## src/rtl/opb_register_bank_ppc2simulink_if.sv

```systemverilog
// OPB slave-side bus bundle for the PPC-to-fabric register bank.
`default_nettype none

interface opb_register_bank_ppc2simulink_if;
  logic [0:31] OPB_ABus;
  logic [0:3]  OPB_BE;
  logic [0:31] OPB_DBus;
  logic        OPB_RNW;
  logic        OPB_select;
  logic        OPB_seqAddr;
  logic [0:31] Sl_DBus;
  logic        Sl_xferAck;
  logic        Sl_errAck;
  logic        Sl_retry;
  logic        Sl_toutSup;

  modport slave (
    input  OPB_ABus, OPB_BE, OPB_DBus, OPB_RNW, OPB_select, OPB_seqAddr,
    output Sl_DBus, Sl_xferAck, Sl_errAck, Sl_retry, Sl_toutSup
  );

  modport master (
    output OPB_ABus, OPB_BE, OPB_DBus, OPB_RNW, OPB_select, OPB_seqAddr,
    input  Sl_DBus, Sl_xferAck, Sl_errAck, Sl_retry, Sl_toutSup
  );
endinterface

`default_nettype wire

```

## src/rtl/opb_register_bank_ppc2simulink.sv

```systemverilog
// NUM_REGS PPC-writable registers in one OPB window, each driving a fabric word
// with an update strobe; optional shadow+commit mode applies all writes at once.
`default_nettype none

module opb_register_bank_ppc2simulink #(
  parameter logic [31:0] C_BASEADDR = 32'h01000000,
  parameter logic [31:0] C_HIGHADDR = 32'h010000FF,
  parameter int          NUM_REGS   = 4,
  parameter int          ATOMIC     = 0,
  parameter logic [31:0] RESET_VAL  = 32'h00000000
) (
  input  logic                       OPB_Clk,
  input  logic                       OPB_Rst_n,
  opb_register_bank_ppc2simulink_if.slave opb,
  output logic [NUM_REGS*32-1:0]     user_data_out,
  output logic [NUM_REGS-1:0]        user_update
);

  typedef enum logic [1:0] {IDLE = 2'd0, ACK = 2'd1, WAIT = 2'd2} state_t;

  state_t      state, state_next;
  logic [31:0] data_q   [NUM_REGS];
  logic [31:0] shadow_q [NUM_REGS];
  logic        commit_pending;

  logic [31:0] addr, addr_diff, wdata, rdata;
  logic [29:0] offset;
  logic [3:0]  be_user;
  logic        hit, is_reg, is_ctrl, do_write, do_commit;
  logic        unused_ok;

  // Bus bit 0 is the MSB, so a straight vector copy yields user bit order.
  assign addr      = opb.OPB_ABus;
  assign wdata     = opb.OPB_DBus;
  assign addr_diff = addr - C_BASEADDR;
  assign offset    = addr_diff[31:2];
  assign hit       = opb.OPB_select && (addr >= C_BASEADDR) && (addr <= C_HIGHADDR);
  assign is_reg    = offset < 30'(NUM_REGS);
  assign is_ctrl   = offset == 30'(NUM_REGS);
  assign do_write  = (state == ACK) && !opb.OPB_RNW;
  assign do_commit = do_write && is_ctrl && (ATOMIC != 0) && be_user[0] && wdata[0];
  assign unused_ok = &{1'b0, opb.OPB_seqAddr, addr_diff[1:0]};

  always_comb begin
    for (int b = 0; b < 4; b++) be_user[b] = opb.OPB_BE[3-b];
  end

  function automatic logic [31:0] merge(input logic [31:0] old_val,
                                        input logic [31:0] new_val,
                                        input logic [3:0]  be);
    logic [31:0] res;
    res = old_val;
    for (int b = 0; b < 4; b++)
      if (be[b]) res[8*b +: 8] = new_val[8*b +: 8];
    return res;
  endfunction

  always_comb begin
    state_next = state;
    case (state)
      IDLE:    if (hit) state_next = ACK;
      ACK:     state_next = WAIT;
      WAIT:    if (!opb.OPB_select) state_next = IDLE;
      default: state_next = IDLE;
    endcase
  end

  always_ff @(posedge OPB_Clk or negedge OPB_Rst_n) begin
    if (!OPB_Rst_n) begin
      state          <= IDLE;
      commit_pending <= 1'b0;
      user_update    <= '0;
      for (int i = 0; i < NUM_REGS; i++) begin
        data_q[i]   <= RESET_VAL;
        shadow_q[i] <= RESET_VAL;
      end
    end else begin
      state       <= state_next;
      user_update <= '0;
      if (do_write && is_reg && (|be_user)) begin
        for (int i = 0; i < NUM_REGS; i++) begin
          if (offset == 30'(i)) begin
            if (ATOMIC != 0) begin
              shadow_q[i]    <= merge(shadow_q[i], wdata, be_user);
              commit_pending <= 1'b1;
            end else begin
              data_q[i]      <= merge(data_q[i], wdata, be_user);
              user_update[i] <= 1'b1;
            end
          end
        end
      end
      if (do_commit) begin
        commit_pending <= 1'b0;
        for (int i = 0; i < NUM_REGS; i++) begin
          data_q[i]      <= shadow_q[i];
          user_update[i] <= shadow_q[i] != data_q[i];
        end
      end
    end
  end

  always_comb begin
    rdata = '0;
    if (is_reg) begin
      for (int i = 0; i < NUM_REGS; i++)
        if (offset == 30'(i)) rdata = (ATOMIC != 0) ? shadow_q[i] : data_q[i];
    end else if (is_ctrl) begin
      rdata = {16'(NUM_REGS), 14'd0, (ATOMIC != 0), commit_pending};
    end
  end

  assign opb.Sl_xferAck = (state == ACK);
  assign opb.Sl_DBus    = ((state == ACK) && opb.OPB_RNW) ? rdata : 32'd0;
  assign opb.Sl_errAck  = 1'b0;
  assign opb.Sl_retry   = 1'b0;
  assign opb.Sl_toutSup = 1'b0;

  generate
    for (genvar i = 0; i < NUM_REGS; i++) begin : g_out
      assign user_data_out[32*i +: 32] = data_q[i];
    end
  endgenerate

endmodule

`default_nettype wire

```

## src/flat_wrapper.sv

```systemverilog
// flat-port wrapper written by rule: the top's interface ports become plain ports
module opb_register_bank_ppc2simulink_flat 
#(
  parameter logic [31:0] C_BASEADDR = 32'h01000000,
  parameter logic [31:0] C_HIGHADDR = 32'h010000FF,
  parameter int          NUM_REGS   = 4,
  parameter int          ATOMIC     = 0,
  parameter logic [31:0] RESET_VAL  = 32'h00000000
)
  (OPB_Clk, OPB_Rst_n, user_data_out, user_update, opb_OPB_ABus, opb_OPB_BE, opb_OPB_DBus, opb_OPB_RNW, opb_OPB_select, opb_OPB_seqAddr, opb_Sl_DBus, opb_Sl_xferAck, opb_Sl_errAck, opb_Sl_retry, opb_Sl_toutSup);
  opb_register_bank_ppc2simulink_if opb_i ();
  input  logic OPB_Clk;
  input  logic OPB_Rst_n;
  output logic [NUM_REGS*32-1:0] user_data_out;
  output logic [NUM_REGS-1:0] user_update;
  input wire logic [$bits(opb_i.OPB_ABus)-1:0] opb_OPB_ABus;
  input wire logic [$bits(opb_i.OPB_BE)-1:0] opb_OPB_BE;
  input wire logic [$bits(opb_i.OPB_DBus)-1:0] opb_OPB_DBus;
  input wire logic [$bits(opb_i.OPB_RNW)-1:0] opb_OPB_RNW;
  input wire logic [$bits(opb_i.OPB_select)-1:0] opb_OPB_select;
  input wire logic [$bits(opb_i.OPB_seqAddr)-1:0] opb_OPB_seqAddr;
  output wire logic [$bits(opb_i.Sl_DBus)-1:0] opb_Sl_DBus;
  output wire logic [$bits(opb_i.Sl_xferAck)-1:0] opb_Sl_xferAck;
  output wire logic [$bits(opb_i.Sl_errAck)-1:0] opb_Sl_errAck;
  output wire logic [$bits(opb_i.Sl_retry)-1:0] opb_Sl_retry;
  output wire logic [$bits(opb_i.Sl_toutSup)-1:0] opb_Sl_toutSup;
  assign opb_i.OPB_ABus = opb_OPB_ABus;
  assign opb_i.OPB_BE = opb_OPB_BE;
  assign opb_i.OPB_DBus = opb_OPB_DBus;
  assign opb_i.OPB_RNW = opb_OPB_RNW;
  assign opb_i.OPB_select = opb_OPB_select;
  assign opb_i.OPB_seqAddr = opb_OPB_seqAddr;
  assign opb_Sl_DBus = opb_i.Sl_DBus;
  assign opb_Sl_xferAck = opb_i.Sl_xferAck;
  assign opb_Sl_errAck = opb_i.Sl_errAck;
  assign opb_Sl_retry = opb_i.Sl_retry;
  assign opb_Sl_toutSup = opb_i.Sl_toutSup;
  opb_register_bank_ppc2simulink #(.C_BASEADDR(C_BASEADDR), .C_HIGHADDR(C_HIGHADDR), .NUM_REGS(NUM_REGS), .ATOMIC(ATOMIC), .RESET_VAL(RESET_VAL)) u_core (.OPB_Clk(OPB_Clk), .OPB_Rst_n(OPB_Rst_n), .opb(opb_i), .user_data_out(user_data_out), .user_update(user_update));
endmodule
```

## config.mk

```make
export PLATFORM = ihp-sg13g2
export DESIGN_NAME = opb_register_bank_ppc2simulink_flat
export DESIGN_NICKNAME = d
export VERILOG_FILES = /design/src/rtl/opb_register_bank_ppc2simulink_if.sv /design/src/rtl/opb_register_bank_ppc2simulink.sv /design/src/flat_wrapper.sv
export SDC_FILE = /design/constraint.sdc
export NUM_CORES = 1
export LEC_CHECK = 0
export ABC_AREA = 1
export BUFFER_PORTS_ARGS = -buffer_cell sg13g2_buf_1
export CAP_MARGIN = 15
export CORE_UTILIZATION = 55
export CTS_CLUSTER_SIZE = 8
export DETAILED_ROUTE_END_ITERATION = 16
export PLACE_DENSITY = 0.86
export SLEW_MARGIN = 20
export SYNTH_ARGS = -nofsm -noshare
export SYNTH_HDL_FRONTEND = slang
export SYNTH_SLANG_ARGS = --single-unit
```

## constraint.sdc

```tcl
create_clock -name OPB_Clk -period 2.4 [get_ports OPB_Clk]
set_clock_uncertainty 0.1 [all_clocks]
set_input_delay 0.36 -clock OPB_Clk [delete_from_list [all_inputs] [get_ports OPB_Clk]]
set_output_delay 0.36 -clock OPB_Clk [all_outputs]
set_load 0.01 [all_outputs]
```

==> summary.txt, run 1 <==
Final Critical Period = 2.196 ns
crit path launch type = primary input
P&R area growth vs syn = 24.46%
die width = 187.4 um
setup violators final = 0
port bufs = 234
Mapped Avg Cell Area = 14.97 sq um
achievable frequency = 455.5 MHz
reg2reg start = u_core.state[0]
max-slew violation count = 0
maxcap violations = 0
Final Hold Fails = 0
Final Non-Filler Cells = 1181
period utilization = 91.48%
Min-Delay Endpoint = u_core.user_data_out[44]
total power = 5.952 mW
Vias/cell = 5.678
first-pass GRT wire length = 48.89 mm
DRC = 0
HP Class = primary input to flip-flop
DP Wirelength = 24.40 mm
register area share after synthesis = 51.41%
largest net degree at the start of global routing = 17
Hold Crit Depth = 3
nets = 1250
WS Path Type = primary input to output pin
CTS tree = built
final WL = 31.79 mm
root buf cell = buf_8
H-tree levels = 5
actual transition at the worst max-transition pin = 0.3477 ns
RSZ-0062 raised after global routing = no
failing checks = max-fanout violations
Total GRT Usage = 12.03%
WP data required = 1.94 ns
total number of yosys warnings = 1
antenna violations before repair = 0
cts bufs inserted = 49
Clock transition at path regs = 0.02 ns
post-DR wirelength/cell = 26.92 um
Max Root-Sink Buffers = 3
Die Span Y = 187.4 um
CP arrival = 1.74 ns
Via Count = 6706
CP Max Fanout = 8
status = complete, but fails checks
PwrDens = 374.5 nW/um^2
number of diodes = 0
max-fanout violation count = 1
top_reg_cell synth = dfrbpq_1
FF-to-FF setup slack = 0.58 ns
fill cell total of the finished layout = 1048
Synth Instances = 853
post-layout instance area = 15890 sq um
grt ovf = 0
initial DRC count = 405
slew margin rel. = 86.13%
Fin Setup TNS = 0 ns
Placed Area = 14310 sq um
Cell Area, Synth = 12770 sq um
Core ar. = 22360 sq um
hold_sp = opb_OPB_DBus[12]
CP endpoint kind = output pin
number of global-route vias before repair = 6772
clock sinks = 134
Worst R2R Path Depth = 10
Final Wtd Congestion = 0.5828
well tap count = 0
TritonRoute pass-1 iters = 4
RR Endpoint = u_core.user_data_out[106]
synth unique cells = 28
leak pwr = 507.9 nW
Yosys reg bits = 134
fraction of layout cells with a size suffix above 1 = 10.84%
num ports = 241
row count = 39
Clock Latency Late Sink = 0.36 ns
Die ar. = 35100 sq um
Peak VDD IR = 13.11 mV
Initial Utilization = 57.10%
placed insts = 1122
Post-DRT Antenna Nets = 0
==> timing repair <==
item,in CTS,in global routing
setup buffers,0,4
setup endpoints to repair,0,1
endpoints found under the hold margin,0,0
hold buffers,0,0
gates resized for setup,0,1
==> report_power, final <==
group	switching, mW	internal (mW)
Combinational	0.0820	0.0321
Sequential	0.00000000186	3.02
Clock	0.833	1.98
Total	0.915	5.04
==> per-layer routing <==
layer / wire, um / vias to the layer above / track usage [%] / share of wire (%)
Metal3: 13870 / 197 / 18.88 / 44
Metal2: 16730 / 3070 / 30.28 / 53
Metal4: 1175 / 2 / 0.2136 / 3.7
Metal5: 10 / - / 0 / 0.031
Metal1: - / 3437 / - / -
==> layout make-up <==
class	count	area (sq um)	share of cell area, %
Timing Repair Buffer	325	2404	15.13
Inverter	77	482.6	3.037
Clock buffer	49	1504	9.466
Sequential cell	134	6565	41.31
Clock inverter	6	32.66	0.2055
Multi-Input combinational cell	587	4881	30.71
Tie cell	3	21.77	0.1370
==> synth_stat cells, drive strengths merged (2+ instances only) <==
library cell  instances  area share (%)
nand2               298              18
dfrbpq              134              51
o21ai               127             9.0
nor2                 83             5.1
inv                  77             3.8
nand3                56             4.0
buf                  54             6.6
nand2b                5            0.40
nor3                  5            0.58
nor2b                 4            0.28
nor4                  4            0.43
or2                   2            0.14
==> logic make-up (layout without fill, tap and decap cells) <==
group,Yosys count,count (layout),share of synthesized area (%)
AND/OR/NAND/NOR,460,460,29.15
buffers and inverters,131,457,10.36
AO/OA/AOI/OAI,127,127,9.024
other,1,3,0.05684
flip-flops,134,134,51.41
==> worst max path at each step <==
stage / start / to / slack, ns / cells after the start
floorplan: opb_OPB_ABus[10] / opb_Sl_DBus[10] / 0.68 / 10
global placement: opb_OPB_ABus[16] / opb_Sl_DBus[3] / 0.25 / 11
detailed placement: opb_OPB_ABus[16] / opb_Sl_DBus[10] / 0.18 / 12
CTS: opb_OPB_ABus[16] / opb_Sl_DBus[10] / 0.13 / 12
global route: opb_OPB_ABus[29] / opb_Sl_DBus[10] / 0.009 / 12
finish: opb_OPB_ABus[29] / opb_Sl_DBus[10] / 0.20 / 12
==> critical path, stage by stage <==
cell     delay [ns]
buf_1          0.06
nor2_2         0.05
nand2_1        0.06
nor2_2         0.11
nand3_1        0.18
nor2_1         0.15
nand2_2        0.15
buf_1          0.21
o21ai_1        0.13
nor2_1         0.06
nor2_1         0.08
buf_1          0.12
==> per-stage QoR <==
stage	setup slack, ns	hold WS [ns]	util (%)
global placement	0.2459	0.1868	64.00
CTS	0.1261	0.05046	70.87
finish	0.2044	0.06438	71.06
global route	0.009133	0.04162	71.06
floorplan	0.6773	0.1987	-
detailed placement	0.1759	0.1935	64.00
==> cells in the final DEF, fill, tap and decap left out, drive strengths merged, types with 2 or more instances in the layout <==
cell	count
nor2	83
buf	374
nand2b	5
nor4	4
dfrbpq	134
nor2b	4
o21ai	127
nand3	56
nor3	5
or2	2
nand2	298
inv	83
tielo	3
==> flip-flops by register name (all words and copies together), names as in the netlist <==
| register | count |
|---|---|
| u_core.state | 2 |
| u_core.user_update | 4 |
| u_core.user_data_out | 128 |
(Power assumes the default switching activity.)
==> inputs of run 2 (changes only) <==
--- a/config.mk
+++ b/config.mk
@@ -8,10 +8,10 @@
 export ABC_AREA = 1
 export BUFFER_PORTS_ARGS = -buffer_cell sg13g2_buf_1
 export CAP_MARGIN = 15
-export CORE_UTILIZATION = 55
+export CORE_UTILIZATION = 53
 export CTS_CLUSTER_SIZE = 8
 export DETAILED_ROUTE_END_ITERATION = 16
-export PLACE_DENSITY = 0.86
+export PLACE_DENSITY = 0.83
 export SLEW_MARGIN = 20
 export SYNTH_ARGS = -nofsm -noshare
 export SYNTH_HDL_FRONTEND = slang
==> constraint.sdc (replaced) <==
create_clock -name OPB_Clk -period 2.18 [get_ports OPB_Clk]
set_clock_uncertainty 0.1 [all_clocks]
set_input_delay 0.327 -clock OPB_Clk [delete_from_list [all_inputs] [get_ports OPB_Clk]]
set_output_delay 0.327 -clock OPB_Clk [all_outputs]
set_load 0.01 [all_outputs]
==> run 2 against run 1 <==
  * The run still ends with max-fanout violations unresolved
  * Global-route usage down 0.65 points
  * Via count down 1.8%
  * Non-clock buffer count up 4
  * Count of clock-buffer cells in the layout unchanged
  * Worst hold slack worse by 0.033 ns
  * Clock power up 9.3%
  * Total power up 9.6%
  * Sequential share of layout area down 0.23 points
  * Critical path depth up 1
  * Final cell count up 0.34%
  * Design area up 0.56%
  * Critical path type unchanged
  * Largest cell class unchanged
==> summary.txt, run 2 (synthesis results as in run 1) <==
status = complete, but fails checks
failing checks = max-fanout violations
FF-to-FF setup slack = 0.53 ns (-0.05 ns)
actual transition at the worst max-transition pin = 0.3246 ns (-0.02309 ns)
TritonRoute pass-1 iters = 4 (unchanged)
Total GRT Usage = 11.37% (-0.65 points)
crit path launch type = primary input
CP cell instances = buf_1 -> nor2_2 -> nand3_1 -> nor2_1 -> nand2_2 -> nor2_1 -> nand2_2 -> buf_4 -> buf_1 -> o21ai_1 -> nor2_1 -> nor2_1 -> buf_1
CP arrival = 1.67 ns (-0.07 ns)
critical path's most frequent cell = nor2_1
commonest cells after routing, fill and taps aside = buf_1, nand2_1, dfrbpq_1
Final Wtd Congestion = 0.5826 (about the same)
worst setup margin = 0.08385 ns (-0.1205 ns)
HP Class = primary input to flip-flop
final WL = 31.06 mm (-2.3%)
RR Endpoint = u_core.user_data_out[70]
row count = 40 (+2.6%)
achievable frequency = 477.1 MHz
Die Span Y = 190.2 um (+1.5%)
Final Critical Period = 2.096 ns
P&R area growth vs syn = 25.15%
Vias/cell = 5.558 (-2.1%)
Min-Delay Endpoint = u_core.user_data_out[61]
post-DR wirelength/cell = 26.21 um (-2.6%)
DP Wirelength = 24.50 mm (+0.43%)
pre-CTS setup slack = 0.1150 ns (-0.06089 ns)
Hold Crit Depth = 3 (unchanged)
period utilization = 96.15%
critical path's slowest cell = o21ai_1
Via Count = 6586 (-1.8%)
CP endpoint kind = output pin
port bufs = 234 (unchanged)
initial DRC count = 324 (-20%)
setup violators final = 0 (unchanged)
max-fanout violation count = 1 (unchanged)
nets = 1254 (+0.32%)
antenna violations before repair = 0 (unchanged)
num ports = 241 (unchanged)
Die ar. = 36180 sq um (+3.1%)
Core ar. = 23370 sq um (+4.5%)
grt ovf = 0 (unchanged)
Fin Setup TNS = 0 ns (unchanged)
maxcap violations = 0 (unchanged)
Peak VDD IR = 5.865 mV (-55%)
number of diodes = 0 (unchanged)
hold_sp = opb_OPB_DBus[29]
Clock Latency Late Sink = 0.37 ns (about the same)
WS Path Type = primary input to output pin
Final Non-Filler Cells = 1185 (+0.34%)
leak pwr = 555.7 nW (+9.4%)
max incr delay on CP = 0.16 ns (-0.05 ns)
Final Hold Fails = 0 (unchanged)
reg2reg start = u_core.state[0]
max-slew violation count = 0 (unchanged)
fraction of layout cells with a size suffix above 1 = 12.24% (+1.4 points)
CTS tree = built
WP data required = 1.75 ns (-0.19 ns)
Initial Utilization = 54.64% (-2.5 points)
Clock transition at path regs = 0.03 ns (about the same)
H-tree levels = 5 (unchanged)
well tap count = 0 (unchanged)
cts bufs inserted = 49 (unchanged)
Largest register FFs = 128 (unchanged)
first-pass GRT wire length = 46.91 mm (-4.1%)
clock sinks = 134 (unchanged)
Post-DRT Antenna Nets = 0 (unchanged)
commonest non-fill, non-tap cell in the layout = buf_1
Hold-fix buffers, CTS = 0 (unchanged)
placed insts = 1126 (+0.36%)
number of global-route vias before repair = 6534 (-3.5%)
Worst R2R Path Depth = 10 (unchanged)
CP Max Fanout = 5 (-3)
slew margin rel. = 87.05% (+0.92 points)
root buf cell = buf_8
RSZ-0062 raised after global routing = yes
PwrDens = 408.3 nW/um^2 (+9.0%)
die width = 190.2 um (+1.5%)
Max Root-Sink Buffers = 3 (unchanged)
DRC = 0 (unchanged)
largest net degree at the start of global routing = 17 (unchanged)
==> run 2: worst max path at each step <==
| stage | from | endpoint | slack [ns] | cells past startpoint |
|---|---|---|---|---|
| 2_1_floorplan | opb_OPB_ABus[10] | opb_Sl_DBus[10] | 0.52 | 10 |
| 3_3_place_gp | opb_OPB_ABus[10] | opb_Sl_DBus[3] | 0.15 | 12 |
| 3_5_place_dp | opb_OPB_ABus[8] | opb_Sl_DBus[11] | 0.12 | 13 |
| 4_1_cts | opb_OPB_ABus[8] | opb_Sl_DBus[3] | 0.07 | 13 |
| 5_1_grt | opb_OPB_ABus[8] | opb_Sl_DBus[3] | -0.01 | 13 |
| 6_report | opb_OPB_ABus[8] | opb_Sl_DBus[3] | 0.08 | 13 |
==> run 2: layout make-up <==
cell class | count | area [sq um]
timing repair buffer | 329 | 2500
fill | 1187 | 7390
multi-input combinational | 587 | 4873
sequential | 134 | 6565
inverter | 77 | 482.6
clock inverter | 6 | 32.66
tie | 3 | 21.77
clock buffer | 49 | 1504
==> run 2: critical path: cells and delay by family <==
family / cells / cell delay (ns)
AOI/OAI and AO/OA: 1 / 0.16
buffers and inverters: 4 / 0.43
and+or+nand+nor: 8 / 0.75
==> run 2: power by group <==
group | internal (mW) | switching [mW] | total [mW]
combinational | 0.0390 | 0.0889 | 0.128
clock | 2.18 | 0.886 | 3.07
sequential | 3.33 | 0.00000000188 | 3.33
==> run 2: timing repair <==
action | CTS | global route
setup buffers | 0 | 4
setup endpoints to repair | 0 | 4
resized for setup | 0 | 1
==> run 2: stage by stage <==
stage          area [sq um]  hold slack [ns]  total power, mW  util [%]
2_1_floorplan         12780           0.1987            3.389         -
3_3_place_gp          14410           0.1880            3.480     61.65
3_5_place_dp          14410           0.1903            3.483     61.65
4_1_cts               15940         0.007392            6.544     68.23
5_1_grt               15980         0.006499            6.683     68.38
6_report              15980          0.03142            6.524     68.38
==> run 2: per-layer routing <==
layer / up-vias / GRT usage (%) / routed length [um] / share of wire [%]
Metal1: 3449 / - / - / -
Metal2: 2976 / 28.60 / 16410 / 53
Metal3: 161 / 17.83 / 13610 / 44
Metal4: 0 / 0.2340 / 1039 / 3.3
Metal5: - / 0 / 0 / 0
==> inputs of run 3 (changes only) <==
--- a/config.mk
+++ b/config.mk
@@ -7,11 +7,11 @@
 export LEC_CHECK = 0
 export ABC_AREA = 1
 export BUFFER_PORTS_ARGS = -buffer_cell sg13g2_buf_1
-export CAP_MARGIN = 15
 export CORE_UTILIZATION = 53
 export CTS_CLUSTER_SIZE = 8
 export DETAILED_ROUTE_END_ITERATION = 16
 export PLACE_DENSITY = 0.83
+export RECOVER_POWER = 25
 export SLEW_MARGIN = 20
 export SYNTH_ARGS = -nofsm -noshare
 export SYNTH_HDL_FRONTEND = slang
==> run 3 against run 2 <==
  * The run still ends with max-fanout violations unresolved
  * Final cell count unchanged
  * Total power about the same
  * Critical path depth unchanged
  * Global-route usage unchanged
  * Setup slack better by 0.0081 ns
  * Sequential share of layout area about the same
  * Via count down 0.32%
  * Worst hold slack about the same
  * Count of clock-buffer cells in the layout unchanged
  * Largest cell class unchanged
==> summary.txt, run 3 (synthesis results as in run 1) <==
placed insts = 1126 (unchanged)
port bufs = 234 (unchanged)
largest net degree at the start of global routing = 17 (unchanged)
Hold-fix buffers, CTS = 0 (unchanged)
Total GRT Usage = 11.37% (unchanged)
reg2reg start = u_core.state[0]
DP Wirelength = 24.50 mm (unchanged)
die width = 190.2 um (unchanged)
period utilization = 95.78% (-0.37 points)
fraction of layout cells with a size suffix above 1 = 11.90% (-0.34 points)
crit path launch type = primary input
HP Class = primary input to flip-flop
RSZ-0062 raised after global routing = yes
nets = 1254 (unchanged)
CP Max Fanout = 5 (unchanged)
status = complete, but fails checks
Setup crit end = opb_Sl_DBus[3]
Core ar. = 23370 sq um (unchanged)
well tap count = 0 (unchanged)
root buf cell = buf_8
Post-DRT Antenna Nets = 0 (unchanged)
commonest non-fill, non-tap cell in the layout = buf_1
Final Wtd Congestion = 0.5826 (unchanged)
clock sinks = 134 (unchanged)
failing checks = max-fanout violations
maxcap violations = 0 (unchanged)
row count = 40 (unchanged)
RR Endpoint = u_core.user_data_out[70]
critical path's slowest cell = o21ai_1
Final Critical Period = 2.088 ns (-0.008136 ns)
max-fanout violation count = 1 (unchanged)
Worst R2R Path Depth = 10 (unchanged)
Fin Setup TNS = 0 ns (unchanged)
actual transition at the worst max-transition pin = 0.3260 ns (+0.001418 ns)
Reg area = 6565 sq um (unchanged)
Initial Utilization = 54.64% (unchanged)
setup violators final = 0 (unchanged)
number of diodes = 0 (unchanged)
Largest register FFs = 128 (unchanged)
Via Count = 6565 (-0.32%)
grt ovf = 0 (unchanged)
antenna violations before repair = 0 (unchanged)
PwrDens = 408.6 nW/um^2 (about the same)
Final Non-Filler Cells = 1185 (unchanged)
DRC = 0 (unchanged)
WS Path Type = primary input to output pin
Clock transition at path regs = 0.03 ns (about the same)
commonest cells after routing, fill and taps aside = buf_1, nand2_1, dfrbpq_1
Peak VDD IR = 5.865 mV (about the same)
number of global-route vias before repair = 6534 (unchanged)
H-tree levels = 5 (unchanged)
Vias/cell = 5.540 (-0.32%)
Max Root-Sink Buffers = 3 (unchanged)
cts bufs inserted = 49 (unchanged)
num ports = 241 (unchanged)
max-slew violation count = 0 (unchanged)
post-DR wirelength/cell = 26.23 um (about the same)
CP endpoint kind = output pin
max incr delay on CP = 0.16 ns (about the same)
P&R area growth vs syn = 25.10% (about the same)
Metal4 Wirelength = 1.073 mm (+3.3%)
Clock Latency Late Sink = 0.36 ns (about the same)
CP cell instances = buf_1 -> nor2_2 -> nand3_1 -> nor2_1 -> nand2_2 -> nor2_1 -> nand2_2 -> buf_4 -> buf_1 -> o21ai_1 -> nor2_1 -> nor2_1 -> buf_1
Worst Setup SP = opb_OPB_ABus[8]
Die Span Y = 190.2 um (unchanged)
slew margin rel. = 87.00% (about the same)
area of the multi-input gates = 4873 sq um (unchanged)
CTS tree = built
TritonRoute pass-1 iters = 5 (+1)
Final Hold Fails = 0 (unchanged)
Die ar. = 36180 sq um (unchanged)
WP data required = 1.75 ns (about the same)
FF-to-FF setup slack = 0.53 ns (about the same)
final WL = 31.09 mm (about the same)
Metal3 WL post-DR = 13.63 mm (+0.16%)
leak pwr = 555.4 nW (about the same)
CP arrival = 1.66 ns (about the same)
first-pass GRT wire length = 46.91 mm (unchanged)
fill cell total of the finished layout = 1190 (+0.25%)
wl on Metal2 = 16.38 mm (-0.21%)
achievable frequency = 478.9 MHz (+0.39%)
critical path's most frequent cell = nor2_1
initial DRC count = 301 (-7.1%)
[run 3: cell types whose count changed in the layout (fill, tap and decap cells not counted)]
cell / previous run / this run
buf_1: 298 / 302
buf_2: 24 / 20
[run 3: critical path, delay by kind of cell]
kind | cells | cell delay [ns]
AO/OA/AOI/OAI | 1 | 0.16
buffers and inverters | 4 | 0.43
AND/OR/NAND/NOR | 8 | 0.76
[run 3: layout make-up]
type	count	share of cell area, %
flip-flops and latches	134	41.10
inverters	77	3.022
multi-input cells	587	30.51
repair buffers	329	15.61
clock inverters	6	0.2045
clock buffers	49	9.417
tie cells	3	0.1363
[run 3: how the worst min path moves through the flow]
stage	start	endpoint	slack (ns)	cells past startpoint
floorplan	u_core.state[1]	u_core.state[1]	0.20	2
global placement	u_core.user_data_out[68]	u_core.user_data_out[68]	0.19	2
detailed placement	u_core.user_data_out[15]	u_core.user_data_out[15]	0.19	2
CTS	opb_OPB_DBus[0]	u_core.user_data_out[32]	0.007	3
global route	opb_OPB_DBus[0]	u_core.user_data_out[32]	0.006	3
finish	opb_OPB_DBus[29]	u_core.user_data_out[61]	0.03	3
[run 3: per-stage QoR]
stage                     power (mW)  utilization (%)  cell area (sq um)  setup WS, ns  hold slack (ns)
after global placement         3.480            61.65              14410        0.1467           0.1880
after floorplan                3.389                -              12780        0.5233           0.1987
final                          6.526            68.35              15970       0.09199          0.03133
after CTS                      6.544            68.23              15940       0.07070         0.007392
after global routing           6.682            68.35              15970      -0.01413         0.006499
after detailed placement       3.483            61.65              14410        0.1150           0.1903
[run 3: layer usage]
| layer | global-route usage, % | share of wire, % | up-vias |
|---|---|---|---|
| Metal5 | 0 | 0.013 | - |
| Metal4 | 0.2340 | 3.5 | 2 |
| Metal2 | 28.60 | 53 | 2945 |
| Metal3 | 17.83 | 44 | 168 |
| Metal1 | - | - | 3450 |
[run 3: timing repair]
item / 4_1_cts / 5_1_grt
endpoints found under the setup margin: 0 / 4
setup buffers: 0 / 4
gates resized for setup: 0 / 1
[run 3: power by group]
| group | total [mW] | switching, mW | internal, mW |
|---|---|---|---|
| Combinational | 0.127 | 0.0890 | 0.0383 |
| Sequential | 3.33 | 0.00000000188 | 3.33 |
| Clock | 3.07 | 0.889 | 2.18 |
